`config.mk`:
```
export PLATFORM = ihp-sg13g2
export DESIGN_NAME = sext_accum
export DESIGN_NICKNAME = d
export VERILOG_FILES = /design/src/rtl/sext_accum.sv
export SDC_FILE = /design/constraint.sdc
export NUM_CORES = 1
export LEC_CHECK = 0
export BUFFER_PORTS_ARGS = -buffer_cell sg13g2_buf_2
export CAP_MARGIN = 0
export CELL_PAD_IN_SITES_DETAIL_PLACEMENT = 1
export CELL_PAD_IN_SITES_GLOBAL_PLACEMENT = 1
export CORE_MARGIN = 20
export CORE_UTILIZATION = 30
export CTS_CLUSTER_DIAMETER = 40
export CTS_CLUSTER_SIZE = 7
export DETAILED_ROUTE_END_ITERATION = 10
export GPL_TIMING_DRIVEN = 0
export PLACE_DENSITY = 0.62
export SYNTH_ARGS = -nofsm -noshare
export SYNTH_HDL_FRONTEND = slang
export SYNTH_SLANG_ARGS = --single-unit
export TNS_END_PERCENT = 100
```
`constraint.sdc`:
```
create_clock -name clk -period 3.6 [get_ports clk]
set_clock_uncertainty 0.15 [all_clocks]
set_input_delay 0.36 -clock clk [delete_from_list [all_inputs] [get_ports clk]]
set_output_delay 0.36 -clock clk [all_outputs]
set_load 0.01 [all_outputs]
```
`src/rtl/sext_accum.sv`:
```
// Block accumulator of sign-extended 8/16-bit samples with a ready/valid result hold stage.
// Build option: define SEXT_ACCUM_SAT_EN to clamp on signed overflow instead of wrapping.
module sext_accum #(
    parameter int unsigned BLOCK_LEN = 4
) (
    input  logic        clk,
    input  logic        rst,
    input  logic        clear,
    input  logic        in_valid,
    output logic        in_ready,
    input  logic        in_sel,
    input  logic [7:0]  in_8,
    input  logic [15:0] in_16,
    output logic        out_valid,
    input  logic        out_ready,
    output logic [15:0] out_sum,
    output logic [31:0] out_sum_ext,
    output logic        ovf
);

    localparam int unsigned DATA_W = 16;
    localparam int unsigned CNT_W  = 8;

    typedef enum logic {
        ACC  = 1'b0,
        HOLD = 1'b1
    } state_t;

    state_t              state;
    state_t              state_nxt;
    logic [DATA_W-1:0]   acc;
    logic [CNT_W-1:0]    cnt;
    logic [DATA_W-1:0]   sample_c;
    logic [DATA_W-1:0]   sum_c;
    logic [DATA_W-1:0]   acc_nxt_c;
    logic                add_ovf_c;
    logic                accept_c;
    logic                last_c;
    logic                release_c;

    // Handshake qualifiers; clear blocks acceptance in the same cycle
    assign in_ready  = (state == ACC) && !clear;
    assign accept_c  = in_valid && in_ready;
    assign last_c    = accept_c && (cnt == CNT_W'(BLOCK_LEN - 1));
    assign release_c = (state == HOLD) && out_ready;

    // Sample selection, add and overflow detection
    always_comb begin
        sample_c  = in_sel ? in_16 : {{8{in_8[7]}}, in_8};
        sum_c     = acc + sample_c;
        add_ovf_c = (acc[DATA_W-1] == sample_c[DATA_W-1]) &&
                    (sum_c[DATA_W-1] != acc[DATA_W-1]);
`ifdef SEXT_ACCUM_SAT_EN
        if (add_ovf_c) begin
            acc_nxt_c = acc[DATA_W-1] ? 16'h8000 : 16'h7FFF;
        end else begin
            acc_nxt_c = sum_c;
        end
`else
        acc_nxt_c = sum_c;
`endif
    end

    always_ff @(posedge clk) begin
        if (rst) begin
            state <= ACC;
        end else begin
            state <= state_nxt;
        end
    end

    // Next-state: clear overrides both handshakes
    always_comb begin
        state_nxt = state;
        case (state)
            ACC:     if (last_c)    state_nxt = HOLD;
            HOLD:    if (out_ready) state_nxt = ACC;
            default: state_nxt = ACC;
        endcase
        if (clear) begin
            state_nxt = ACC;
        end
    end

    always_ff @(posedge clk) begin
        if (rst || clear || release_c) begin
            acc <= '0;
            cnt <= '0;
            ovf <= 1'b0;
        end else if (accept_c) begin
            acc <= acc_nxt_c;
            cnt <= cnt + 1'b1;
            if (add_ovf_c) begin
                ovf <= 1'b1;
            end
        end
    end

    assign out_valid   = (state == HOLD);
    assign out_sum     = acc;
    assign out_sum_ext = {{16{acc[DATA_W-1]}}, acc};

endmodule

```
`ihp-sg13g2_excerpts/config.mk`:
```
# Excerpt of ihp-sg13g2/config.mk
# A value set with ?= is a default, which the design's own settings replace.
export DONT_USE_CELLS += \
sg13g2_lgcp_1 \
sg13g2_sighold \
sg13g2_slgcp_1 \
sg13g2_dfrbp_2
export CORE_MARGIN ?= 17.5
export PLACE_DENSITY ?= 0.65
export MIN_ROUTING_LAYER    ?= Metal2
export MAX_ROUTING_LAYER    ?= Metal5
```
`ihp-sg13g2_excerpts/tech.lef`:
```
# Excerpt of ihp-sg13g2/lef/sg13g2_tech.lef
LAYER Metal2
  TYPE ROUTING ;
  DIRECTION VERTICAL ;
  PITCH 0.48 ;
  WIDTH 0.20 ;
END Metal2
LAYER Metal3
  TYPE ROUTING ;
  DIRECTION HORIZONTAL ;
  PITCH 0.42 ;
  WIDTH 0.20 ;
END Metal3
LAYER Metal4
  TYPE ROUTING ;
  DIRECTION VERTICAL ;
  PITCH 0.48 ;
  WIDTH 0.20 ;
END Metal4
LAYER Metal5
  TYPE ROUTING ;
  DIRECTION HORIZONTAL ;
  PITCH 0.42 ;
  WIDTH 0.20 ;
END Metal5
# Excerpt of ihp-sg13g2/lef/sg13g2_stdcell.lef
SITE CoreSite
  CLASS CORE ;
  SIZE 0.48 BY 3.78 ;
END CoreSite
```
`ihp-sg13g2_excerpts/setRC.tcl`:
```
# Excerpt of ihp-sg13g2/setRC.tcl
# Resistance in kohm and capacitance in pF, per um of wire. Final timing uses extracted values instead.
set_layer_rc -layer Metal2 -resistance 2.53519E-03 -capacitance 1.69121E-04
set_layer_rc -layer Metal3 -resistance 1.54329E-03 -capacitance 1.82832E-04
set_layer_rc -layer Metal4 -resistance 6.31424E-04 -capacitance 1.66454E-04
set_layer_rc -layer Metal5 -resistance 6.84051E-04 -capacitance 8.57431E-05
set_wire_rc -signal -resistance 2.07259E-03 -capacitance 1.73072E-04
set_wire_rc -clock -resistance 2.48603E-03 -capacitance 1.44812E-04
```
`ihp-sg13g2_excerpts/cells.lib`:
```
/* Parts of the Liberty data used for synthesis and timing (excerpt, values as in the source). It
   holds, for a selection of cell families, the type with the most total area after synthesis of the
   first run. Some cells of the worst setup path after synthesis of the first run are included. Some
   of that path's arcs have their delay table, with only the index points near the path's slews and
   loads. Of an arc's conditions, only those that set its delay on the path are kept. The other
   tables are samples, cut to their first index points. Other cells, attributes and tables are
   omitted. */
/* ihp-sg13g2/lib/sg13g2_stdcell_typ_1p20V_25C.lib */
library (sg13g2_stdcell_typ_1p20V_25C) {
  delay_model : table_lookup;
  capacitive_load_unit (1,pf);
  leakage_power_unit : "1pW";
  time_unit : "1ns";
  voltage_unit : "1V";
  nom_temperature : 25;
  nom_voltage : 1.2;
  operating_conditions (sg13g2_stdcell_typ_1p20V_25C) {
    process : 1;
    temperature : 25;
    voltage : 1.2;
  }
  lu_table_template (TIMING_DELAY_7x7ds1) {
    variable_1 : input_net_transition;
    variable_2 : total_output_net_capacitance;
  }
  power_lut_template (passive_POWER_7x1ds1) {
    variable_1 : input_transition_time;
  }
  cell (sg13g2_a21oi_2) {
    area : 14.5152;
    pin (Y) {
      direction : "output";
      function : "!((A1*A2)+B1)";
      timing () {
        related_pin : "A2";
        timing_sense : negative_unate;
        timing_type : combinational;
        cell_rise (TIMING_DELAY_7x7ds1) {
          index_1 ("0.0186, 0.0966");
          index_2 ("0.001, 0.0468, 0.078");
          values ( \
            "0.0509954, 0.185723, 0.276053", \
            "0.0785486, 0.218856, 0.309313" \
          );
        }
      }
    }
    pin (A1) {
      direction : "input";
      capacitance : 0.00581304;
      rise_capacitance : 0.00575811;
      fall_capacitance : 0.00586796;
    }
    pin (A2) {
      direction : "input";
      capacitance : 0.00608028;
      rise_capacitance : 0.00617136;
      fall_capacitance : 0.0059892;
    }
    pin (B1) {
      direction : "input";
      capacitance : 0.00564011;
      rise_capacitance : 0.00578165;
      fall_capacitance : 0.00549856;
    }
  }
  cell (sg13g2_buf_16) {
    area : 45.36;
    pin (X) {
      direction : "output";
      function : "A";
      timing () {
        related_pin : "A";
        timing_sense : positive_unate;
        timing_type : combinational;
        cell_fall (TIMING_DELAY_7x7ds1) {
          index_1 ("0.0186, 0.0966");
          index_2 ("0.001, 0.3744");
          values ( \
            "0.0631229, 0.12956", \
            "0.100157, 0.167888" \
          );
        }
      }
    }
    pin (A) {
      direction : "input";
      capacitance : 0.0170499;
      rise_capacitance : 0.0173358;
      fall_capacitance : 0.016764;
    }
  }
  cell (sg13g2_dfrbpq_1) {
    area : 48.9888;
    cell_leakage_power : 510.516;
    pin (Q) {
      direction : "output";
      function : "IQ";
    }
    pin (CLK) {
      direction : "input";
      capacitance : 0.00276968;
      rise_capacitance : 0.00296935;
      fall_capacitance : 0.00253673;
      internal_power () {
        rise_power (passive_POWER_7x1ds1) {
          index_1 ("0.0186, 0.0966, 0.174");
          values ( \
            "0.0110468, 0.0106605, 0.0106869" \
          );
        }
      }
    }
    pin (D) {
      direction : "input";
      capacitance : 0.00141962;
      rise_capacitance : 0.00140953;
      fall_capacitance : 0.00142972;
    }
    pin (RESET_B) {
      direction : "input";
      capacitance : 0.00508666;
      rise_capacitance : 0.00509659;
      fall_capacitance : 0.00507838;
    }
    ff (IQ,IQN) {
      clear : "RESET_B'";
      clocked_on : "CLK";
      next_state : "D";
    }
  }
  cell (sg13g2_mux2_1) {
    area : 18.144;
    pin (X) {
      direction : "output";
      function : "(!S*A0)+(S*A1)";
      timing () {
        related_pin : "S";
        timing_sense : negative_unate;
        timing_type : combinational;
        when : "(A0 * !A1)";
        cell_fall (TIMING_DELAY_7x7ds1) {
          index_1 ("0.0186, 0.0966");
          index_2 ("0.001, 0.0234");
          values ( \
            "0.138607, 0.204684", \
            "0.171992, 0.237997" \
          );
        }
      }
    }
    pin (A0) {
      direction : "input";
      capacitance : 0.00278055;
      rise_capacitance : 0.00282301;
      fall_capacitance : 0.00273808;
    }
    pin (A1) {
      direction : "input";
      capacitance : 0.00288461;
      rise_capacitance : 0.0029269;
      fall_capacitance : 0.00284232;
    }
    pin (S) {
      direction : "input";
      capacitance : 0.00505031;
      rise_capacitance : 0.00509659;
      fall_capacitance : 0.00500403;
    }
  }
  cell (sg13g2_nand3_1) {
    area : 9.072;
    pin (Y) {
      direction : "output";
      function : "!(A*B*C)";
      timing () {
        related_pin : "B";
        timing_sense : negative_unate;
        timing_type : combinational;
        cell_fall (TIMING_DELAY_7x7ds1) {
          index_1 ("0.0186, 0.0966");
          index_2 ("0.001, 0.0234");
          values ( \
            "0.0533148, 0.188643", \
            "0.0793009, 0.223065" \
          );
        }
      }
    }
    pin (A) {
      direction : "input";
      capacitance : 0.00287977;
      rise_capacitance : 0.00291574;
      fall_capacitance : 0.0028438;
    }
    pin (B) {
      direction : "input";
      capacitance : 0.00300949;
      rise_capacitance : 0.00311491;
      fall_capacitance : 0.00290407;
    }
    pin (C) {
      direction : "input";
      capacitance : 0.00297917;
      rise_capacitance : 0.00310025;
      fall_capacitance : 0.00285809;
    }
  }
  cell (sg13g2_nor2_1) {
    area : 7.2576;
    cell_leakage_power : 82.9235;
    pin (Y) {
      direction : "output";
      function : "!(A+B)";
    }
    pin (A) {
      direction : "input";
      capacitance : 0.00304068;
      rise_capacitance : 0.00301218;
      fall_capacitance : 0.00306918;
    }
    pin (B) {
      direction : "input";
      capacitance : 0.00291906;
      rise_capacitance : 0.00299277;
      fall_capacitance : 0.00284534;
    }
  }
  cell (sg13g2_nor2_2) {
    area : 10.8864;
    pin (Y) {
      direction : "output";
      function : "!(A+B)";
      timing () {
        related_pin : "B";
        timing_sense : negative_unate;
        timing_type : combinational;
        cell_fall (TIMING_DELAY_7x7ds1) {
          index_1 ("0.0966, 0.174, 0.3294");
          index_2 ("0.001, 0.0234");
          values ( \
            "0.0386333, 0.0870498", \
            "0.0485818, 0.112864", \
            "0.060578, 0.150354" \
          );
        }
      }
    }
    pin (A) {
      direction : "input";
      capacitance : 0.00580332;
      rise_capacitance : 0.0057576;
      fall_capacitance : 0.00584904;
    }
    pin (B) {
      direction : "input";
      capacitance : 0.00560432;
      rise_capacitance : 0.00575112;
      fall_capacitance : 0.00545751;
    }
  }
  cell (sg13g2_or3_1) {
    area : 12.7008;
    pin (X) {
      direction : "output";
      function : "(A+B+C)";
      timing () {
        related_pin : "C";
        timing_sense : positive_unate;
        timing_type : combinational;
        cell_fall (TIMING_DELAY_7x7ds1) {
          index_1 ("0.0186, 0.0966, 0.174");
          index_2 ("0.001, 0.0234, 0.039");
          values ( \
            "0.11264, 0.18736, 0.225768", \
            "0.141305, 0.216676, 0.254781", \
            "0.164365, 0.241043, 0.27962" \
          );
        }
      }
    }
    pin (A) {
      direction : "input";
      capacitance : 0.00259423;
      rise_capacitance : 0.00260481;
      fall_capacitance : 0.00258366;
    }
    pin (B) {
      direction : "input";
      capacitance : 0.00252763;
      rise_capacitance : 0.00256438;
      fall_capacitance : 0.00249088;
    }
    pin (C) {
      direction : "input";
      capacitance : 0.00240308;
      rise_capacitance : 0.00249939;
      fall_capacitance : 0.00230678;
    }
  }
  cell (sg13g2_xnor2_1) {
    area : 14.5152;
    cell_leakage_power : 194.767;
    pin (Y) {
      direction : "output";
      function : "!(A^B)";
    }
    pin (A) {
      direction : "input";
      capacitance : 0.00562179;
      rise_capacitance : 0.00565498;
      fall_capacitance : 0.0055886;
    }
    pin (B) {
      direction : "input";
      capacitance : 0.00508831;
      rise_capacitance : 0.00510961;
      fall_capacitance : 0.00506701;
    }
  }
}
```
# Cells and area after synthesis of the first run, for the excerpt's cell types
synth_cells_by_type:
  columns: ["cell", "n", "total_area_um2"]
  rows:
  - ["dfrbpq_1", 26, 1273.7]
  - ["nor2_1", 54, 391.9]
  - ["xnor2_1", 20, 290.3]
  - ["buf_16", 2, 90.7]
  - ["mux2_1", 4, 72.6]
  - ["nand3_1", 7, 63.5]
  - ["or3_1", 3, 38.1]
  - ["a21oi_2", 2, 29.0]
  - ["nor2_2", 1, 10.9]
  - ["other types (26)", 159, 1625.6]
  - ["total", 278, 3886.3]

# Slew, load and delay along the worst setup path after synthesis of the first run
# Ideal clock, no wire load.
synth_path_start:
  path_kind: "input port to flip-flop"
  input_arrival_ns: 0.3600
synth_arcs:
  columns: ["cell", "arc", "edges", "input_transition_ns", "fanout", "load_cap_pF", "cell_delay_ns", "t_out_ns"]
  rows:
  - ["buf_16", "A->X", "fall->fall", 0.0000, 5, 0.0368, 0.0606, 0.4206]
  - ["buf_16", "A->X", "fall->fall", 0.0222, 10, 0.0490, 0.0734, 0.4940]
  - ["nand3b_1", "A_N->Y", "fall->fall", 0.0252, 1, 0.0060, 0.1095, 0.6036]
  - ["a21oi_2", "A2->Y", "fall->rise", 0.0766, 3, 0.0075, 0.0913, 0.6949]
  - ["nand3b_1", "A_N->Y", "rise->rise", 0.0623, 3, 0.0088, 0.0962, 0.7910]
  - ["nand3_1", "B->Y", "rise->fall", 0.0636, 4, 0.0120, 0.1372, 0.9283]
  - ["a221oi_1", "B1->Y", "fall->rise", 0.1261, 5, 0.0186, 0.2913, 1.2196]
  - ["nor3_1", "A->Y", "rise->fall", 0.2973, 2, 0.0087, 0.1345, 1.3542]
  - ["nor4_2", "C->Y", "fall->rise", 0.0931, 2, 0.0088, 0.1611, 1.5153]
  - ["nor2_2", "B->Y", "rise->fall", 0.1418, 3, 0.0083, 0.0632, 1.5785]
  - ["or3_1", "C->X", "fall->fall", 0.0429, 1, 0.0029, 0.1279, 1.7065]
  - ["nand3_1", "B->Y", "fall->rise", 0.0342, 1, 0.0051, 0.0472, 1.7537]
  - ["mux2_1", "S->X", "rise->fall", 0.0459, 1, 0.0014, 0.1516, 1.9053]
synth_capture:
  t_arrival_ns: 1.9053
  t_required_ns: 3.3281
  slack_ns: 1.4228

==> flow_summary.json, run 1 <==
{
  "ys_ff_latch": 26,
  "fmax_mhz": 380.8,
  "cts.sinks": 26,
  "grt_start_max_net_pins": 9,
  "postCtsSetupBuffers": 0,
  "period_share_pct": 72.94,
  "drv_fanout": 0,
  "grt_setup_unrepaired": "false",
  "synth_top_area_share_pct": 32.77,
  "clkSlewWorstSetupHoldPaths_ns": 0.05,
  "vdd_drop_max_uv": 3739,
  "clock_power_share_pct": 19.2,
  "drtPass1Iterations": 4,
  "final_util_pct": 39.79,
  "grt-ovfl-total": 0,
  "synth_cell_type_count": 35,
  "cp-start-kind": "input port",
  "synth_area_per_cell_sq_um": 13.98,
  "syn-cell-area_sq_mm": 0.003886,
  "power.switching_mw": 0.1258,
  "grt_pass1_wl_mm": 14.85,
  "ctsResizeCount": 0,
  "synth_area_leader_cell": "dfrbpq_1",
  "n_tap_cell": 0,
  "hold_viol": 0,
  "cts_tree": "done",
  "top_usage_layer": "Metal2",
  "synth.most_common_cell": "nor2_1",
  "internal-power_mw": 0.5023,
  "reg2reg_depth": 11,
  "clock_latency_ns": 0.20,
  "portBuffers": 79,
  "min_period_ns": 2.626,
  "crit_required_ns": 3.52,
  "hpwl_mm": 7.882,
  "cts_buffers": 5,
  "grtUsageTotal_pct": 5.479,
  "clock-root-buffer": "buf_4",
  "finalSetupViolCount": 0,
  "drive_gt1_share_pct": 25.81,
  "yosysWarnings": 1,
  "path_max_fanout": 8,
  "maxSlewHeadroom_pct": 83.71,
  "coreArea_sq_mm": 0.01242,
  "holdBufCountCts": 0,
  "crit_path_end_kind": "flip-flop",
  "seqPwrFrac_pct": 63.6,
  "area_delta_synth_final_pct": 27.12,
  "vias_per_cell": 5.075,
  "setup_tns_ns": 0,
  "tightest_slew_ns": 0.4085,
  "die_h_microns": 153.8,
  "drt_iter0_drc": 67,
  "syn_inst": 278,
  "use_metal4_pct": 0,
  "die_area_sq_mm": 0.02366,
  "holdPathStages": 2,
  "clockBufferDepth": 2,
  "initial_core_util_pct": 31.30,
  "ant_nets": 0,
  "netSwitchingFraction_pct": 20.02,
  "max_cap_violations": 0,
  "avgRoutedWirePerCell_microns": 23.23,
  "gp_congestion": 0.5136,
  "synth_area_leaders": "dfrbpq_1, nor2_1, xnor2_1, buf_1, mux2_2",
  "powerDensity_mw_per_mm2": 127.2,
  "use_metal3_pct": 8.351,
  "worstPathCellList": "buf_16, buf_16, buf_1, buf_8, buf_1, a21o_1, and2_1, nor4_1, a221oi_1, nor3_1, nor4_2, nor2_2, nor2_1, mux2_1, o21ai_1",
  "drv_slew": 0,
  "ioPinCount": 81,
  "drc": 0,
  "cts_htree_levels": 2,
  "synthTopCellsByCount": "nor2_1, buf_1, dfrbpq_1",
  "crit_type": "input port to flip-flop",
  "use_metal2_pct": 14.29,
  "synth-seq-area-share_pct": 32.77,
  "num_rows": 29,
  "status": "completed",
  "hold_class": "flip-flop to flip-flop",
  "ys.flop_type": "dfrbpq_1",
  "combPwrFrac_pct": 17.2,
  "pre_cts_slack_ns": 0.7359,
  "routed_wl_mm": 9.269,
  "p_leak_nw": 449.4,
  "antennaDiodeCount": 0,
  "fillers": 952,
  "num_vias": 2025,
  "die_w_microns": 153.8,
  "grt_antenna_before_repair": 0,
  "crit_arrival_ns": 2.54,
  "cp_slowest_stage_delay_ns": 0.37,
  "grt_pass1_vias": 2229,
  "slowest_stage": "a221oi_1",
  "fin_ws_ns": 0.9742,
  "num-nets-final": 429
}
cells in the final DEF (no fill, tap or decap), drive strengths merged, types with 5 or more instances in the layout:
cell type / synthesis / layout
xor2: 11 / 11
and2: 6 / 6
nand3b: 5 / 5
a21o: 10 / 10
a21oi: 16 / 16
nor2: 55 / 55
nor3: 10 / 10
o21ai: 11 / 11
mux2: 13 / 13
xnor2: 20 / 20
nand3: 7 / 7
dfrbpq: 26 / 26
buf: 40 / 134
inv: 5 / 7
tiehi: 1 / 26
nand2: 16 / 16
per-layer routing:
metal | part of all wire (%) | routed length (microns)
Metal2 | 58 | 5403
Metal3 | 41 | 3821
Metal4 | 0.47 | 44
Metal5 | 0 | 0
power by group through the flow:
stage	clock, mW	combinational, mW	sequential, mW
finish	0.121	0.108	0.400
global route	0.137	0.122	0.399
CTS	0.127	0.110	0.399
detailed placement	0	0.110	0.406
global placement	0	0.105	0.406
floorplan	0	0.0700	0.406
per-stage QoR:
| stage | cells | hold WS (ns) | cell area [sq um] | power (mW) |
|---|---|---|---|---|
| after floorplan | 303 | 0.1372 | 4068 | 0.4761 |
| after global placement | 382 | 0.1273 | 4785 | 0.5108 |
| after detailed placement | 392 | 0.1524 | 4857 | 0.5151 |
| after CTS | 399 | 0.1668 | 4941 | 0.6367 |
| after global routing | 399 | 0.1881 | 4941 | 0.6583 |
| final | 399 | 0.1709 | 4941 | 0.6285 |
registers in the layout, indices dropped and copies added (netlist names):
signal     cells
out_valid      1
ovf            1
out_sum       16
cnt            8
area by class of cell:
cell class / instances / area, sq um / share of cell area (%)
multi-input combinational: 206 / 2188 / 44.29
clock inverter: 2 / 10.89 / 0.2203
timing repair buffer: 89 / 789.3 / 15.98
inverter: 5 / 27.22 / 0.5509
tie: 26 / 188.7 / 3.819
clock buffer: 5 / 72.58 / 1.469
buffer: 40 / 390.1 / 7.896
sequential: 26 / 1274 / 25.78
cell families (layout without fill, tap and decap cells):
kind of cell / after synthesis / count (layout) / share of synthesized area (%)
other: 1 / 26 / 0.1867
muxes: 13 / 13 / 6.489
and+or+nand+nor: 121 / 121 / 27.17
DFF: 26 / 26 / 32.77
buffers and inverters: 45 / 141 / 10.74
AOI/OAI and AO/OA: 41 / 41 / 11.06
xor gates and xnor gates: 31 / 31 / 11.58
final timing paths:
path | startpoint | end | slack (ns)
setup / recovery | in_sel | ovf$_SDFFE_PP0P_ | 0.97
hold / removal | ovf$_SDFFE_PP0P_ | ovf$_SDFFE_PP0P_ | 0.17
setup reg to reg | out_sum[1]$_SDFFE_PP0P_ | ovf$_SDFFE_PP0P_ | 1.39
hold reg to reg | ovf$_SDFFE_PP0P_ | ovf$_SDFFE_PP0P_ | 0.17
critical path, delay by kind of cell:
| kind | cells | cell delay, ns |
|---|---|---|
| and+or+nand+nor | 6 | 0.71 |
| muxes | 1 | 0.17 |
| buffers and inverters | 5 | 0.65 |
| AOI/OAI and AO/OA | 3 | 0.66 |
No activity file was read; power rests on OpenSTA's default activity.
==> run 2: changes to the inputs <==
ABC_AREA = 1   (was unset)
PLACE_DENSITY = 0.67   (was 0.62)
clock period = 2.4 ns   (was 3.6 ns; I/O delays follow)
==> flow_summary.json, run 2 <==
{
  "final_util_pct": 40.38,
  "cts.sinks": 26,
  "holdBufCountCts": 0,
  "synth-seq-area-share_pct": 35.69,
  "tightest_slew_ns": 0.2065,
  "vdd_drop_max_uv": 2122,
  "synth_cell_type_count": 25,
  "die_area_sq_mm": 0.02222,
  "syn-cell-area_sq_mm": 0.003569,
  "num-nets-final": 445,
  "cts_tree": "done",
  "netSwitchingFraction_pct": 19.89,
  "path_max_fanout": 8,
  "portBuffers": 79,
  "routed_wl_mm": 8.408,
  "grt-ovfl-total": 0,
  "reg2reg_from": "out_sum[0]$_SDFFE_PP0P_",
  "rrSetupSlack_ns": 0.41,
  "grt_pass1_wl_mm": 13.33,
  "setup_tns_ns": 0,
  "fmax_mhz": 471.5,
  "n_tap_cell": 0,
  "crit_start": "in_sel",
  "avgRoutedWirePerCell_microns": 20.26,
  "ioPinCount": 81,
  "layout_commonest_cell": "buf_2",
  "stdcell_count": 415,
  "num_rows": 28,
  "worstHoldStart": "rst",
  "syn_inst": 293,
  "hold_class": "input port to flip-flop",
  "coreArea_sq_mm": 0.01148,
  "antennaDiodeCount": 0,
  "combPwrFrac_pct": 17.1,
  "synth.most_common_cell": "nand2_1",
  "yosysWarnings": 1,
  "holdPathStages": 4,
  "synthTopCellsByCount": "nand2_1, buf_1, inv_1",
  "die_w_microns": 149.1,
  "cts_htree_levels": 2,
  "status": "completed",
  "gp_congestion": 0.5167,
  "clockBufferDepth": 2,
  "vias_per_cell": 4.817,
  "reg2reg_depth": 20,
  "largest_reg_flops": 16,
  "hold_viol": 0,
  "grt_pass1_vias": 2197,
  "synth_top_area_share_pct": 35.69,
  "grt_setup_unrepaired": "false",
  "clock_power_share_pct": 18.5,
  "powerDensity_mw_per_mm2": 201.8,
  "grtUsageTotal_pct": 5.290,
  "total_power_mw": 0.9354,
  "grt_antenna_before_repair": 0,
  "synth_area_leaders": "dfrbpq_1, nand2_1, buf_1, o21ai_1, a21oi_1",
  "cp-start-kind": "input port",
  "max_cap_violations": 0,
  "fin_ws_ns": 0.2792,
  "power.switching_mw": 0.1861,
  "crit_required_ns": 2.32,
  "hpwl_mm": 7.267,
  "final_cell_mix": "buf_2, nand2_1, buf_1",
  "crit_type": "input port to flip-flop",
  "drive_gt1_share_pct": 24.82,
  "finalSetupViolCount": 0,
  "crit_arrival_ns": 2.04,
  "drt_iter0_drc": 66,
  "clock_latency_ns": 0.19,
  "drv_slew": 0,
  "area_delta_synth_final_pct": 29.89,
  "clkSlewWorstSetupHoldPaths_ns": 0.05,
  "initial_core_util_pct": 31.08,
  "crit_path_end_kind": "flip-flop",
  "internal-power_mw": 0.7490,
  "ant_nets": 0,
  "dp.cells": 408,
  "pre_cts_slack_ns": -0.1720,
  "ys_ff_latch": 26,
  "die_h_microns": 149.1,
  "synth_area_per_cell_sq_um": 12.18,
  "drtPass1Iterations": 4,
  "seqPwrFrac_pct": 64.4,
  "synth_area_leader_cell": "dfrbpq_1",
  "cts_buffers": 5,
  "drv_fanout": 0,
  "num_vias": 1999,
  "maxSlewHeadroom_pct": 91.76,
  "drc": 0,
  "fillers": 927,
  "min_period_ns": 2.121,
  "ys.flop_type": "dfrbpq_1",
  "grt_start_max_net_pins": 9,
  "p_leak_nw": 403.1,
  "period_share_pct": 88.37,
  "clock-root-buffer": "buf_4"
}
[run 2: cells by family after synthesis]
logic type	Yosys count	synth area share [%]
XOR/XNOR	15	6.101
multiplexers	4	2.034
flip-flops	26	35.69
buffers and inverters	74	14.79
other	1	0.2034
AO/OA/AOI/OAI	52	13.22
AND/OR/NAND/NOR	121	27.96
[run 2: final timing paths]
kind	endpoint
worst max-delay path	ovf$_SDFFE_PP0P_
worst min-delay path	out_valid$_SDFF_PP0_
worst max register to register	ovf$_SDFFE_PP0P_
worst min register to register	ovf$_SDFFE_PP0P_
[run 2: cell type report]
| cell class | count | area [sq um] | area share, % |
|---|---|---|---|
| Clock inverter | 2 | 10.89 | 0.2348 |
| Timing Repair Buffer | 90 | 802.0 | 17.30 |
| Multi-Input combinational cell | 192 | 1760 | 37.96 |
| Buffer | 39 | 323.0 | 6.967 |
| Sequential cell | 26 | 1274 | 27.48 |
| Clock buffer | 5 | 72.58 | 1.566 |
| Tie cell | 26 | 188.7 | 4.070 |
| Inverter | 35 | 205.0 | 4.423 |
[run 2: power by group through the flow]
stage	clock [mW]	sequential [mW]	combinational [mW]
finish	0.173	0.602	0.160
global route	0.195	0.603	0.181
CTS	0.181	0.602	0.162
detailed placement	0	0.611	0.161
global placement	0	0.612	0.153
floorplan	0	0.611	0.100
[run 2: stage by stage]
| stage | cell area, sq um | hold WS [ns] |
|---|---|---|
| global route | 4636 | 0.06812 |
| CTS | 4630 | 0.07483 |
| detailed placement | 4547 | 0.1378 |
| global placement | 4467 | 0.1297 |
| floorplan | 3750 | 0.1127 |
| finish | 4636 | 0.08064 |
[run 2: per-layer routing]
layer,global-route usage [%],vias to the layer above,wire [microns]
Metal4,0,0,9
Metal5,0,-,0
Metal1,-,1133,-
Metal3,8.126,2,3661
Metal2,13.71,864,4738
[run 2: critical path: stages]
cell and delay (ns):
buf_16 0.06, buf_2 0.15, o21ai_1 0.18, xor2_1 0.17, nand2_1 0.09, nand2_2 0.05, nand2_2 0.05, nand3_1 0.05
nand3_1 0.10, nand2_1 0.07, nand3_1 0.12, nand2_1 0.07, nand3_1 0.09, nand2_1 0.08, nand2_1 0.07, nand2_2 0.05
nand2_1 0.06, nand2_2 0.04, nand2_2 0.06, nand2_1 0.04, nand3_1 0.08, a21oi_1 0.07
[run 2: what timing repair did]
action | in CTS | in global routing
endpoints found under the setup margin | 0 | 4
endpoints found under the hold margin | 0 | 0
setup buffers | 0 | 0
gates resized for setup | 0 | 3
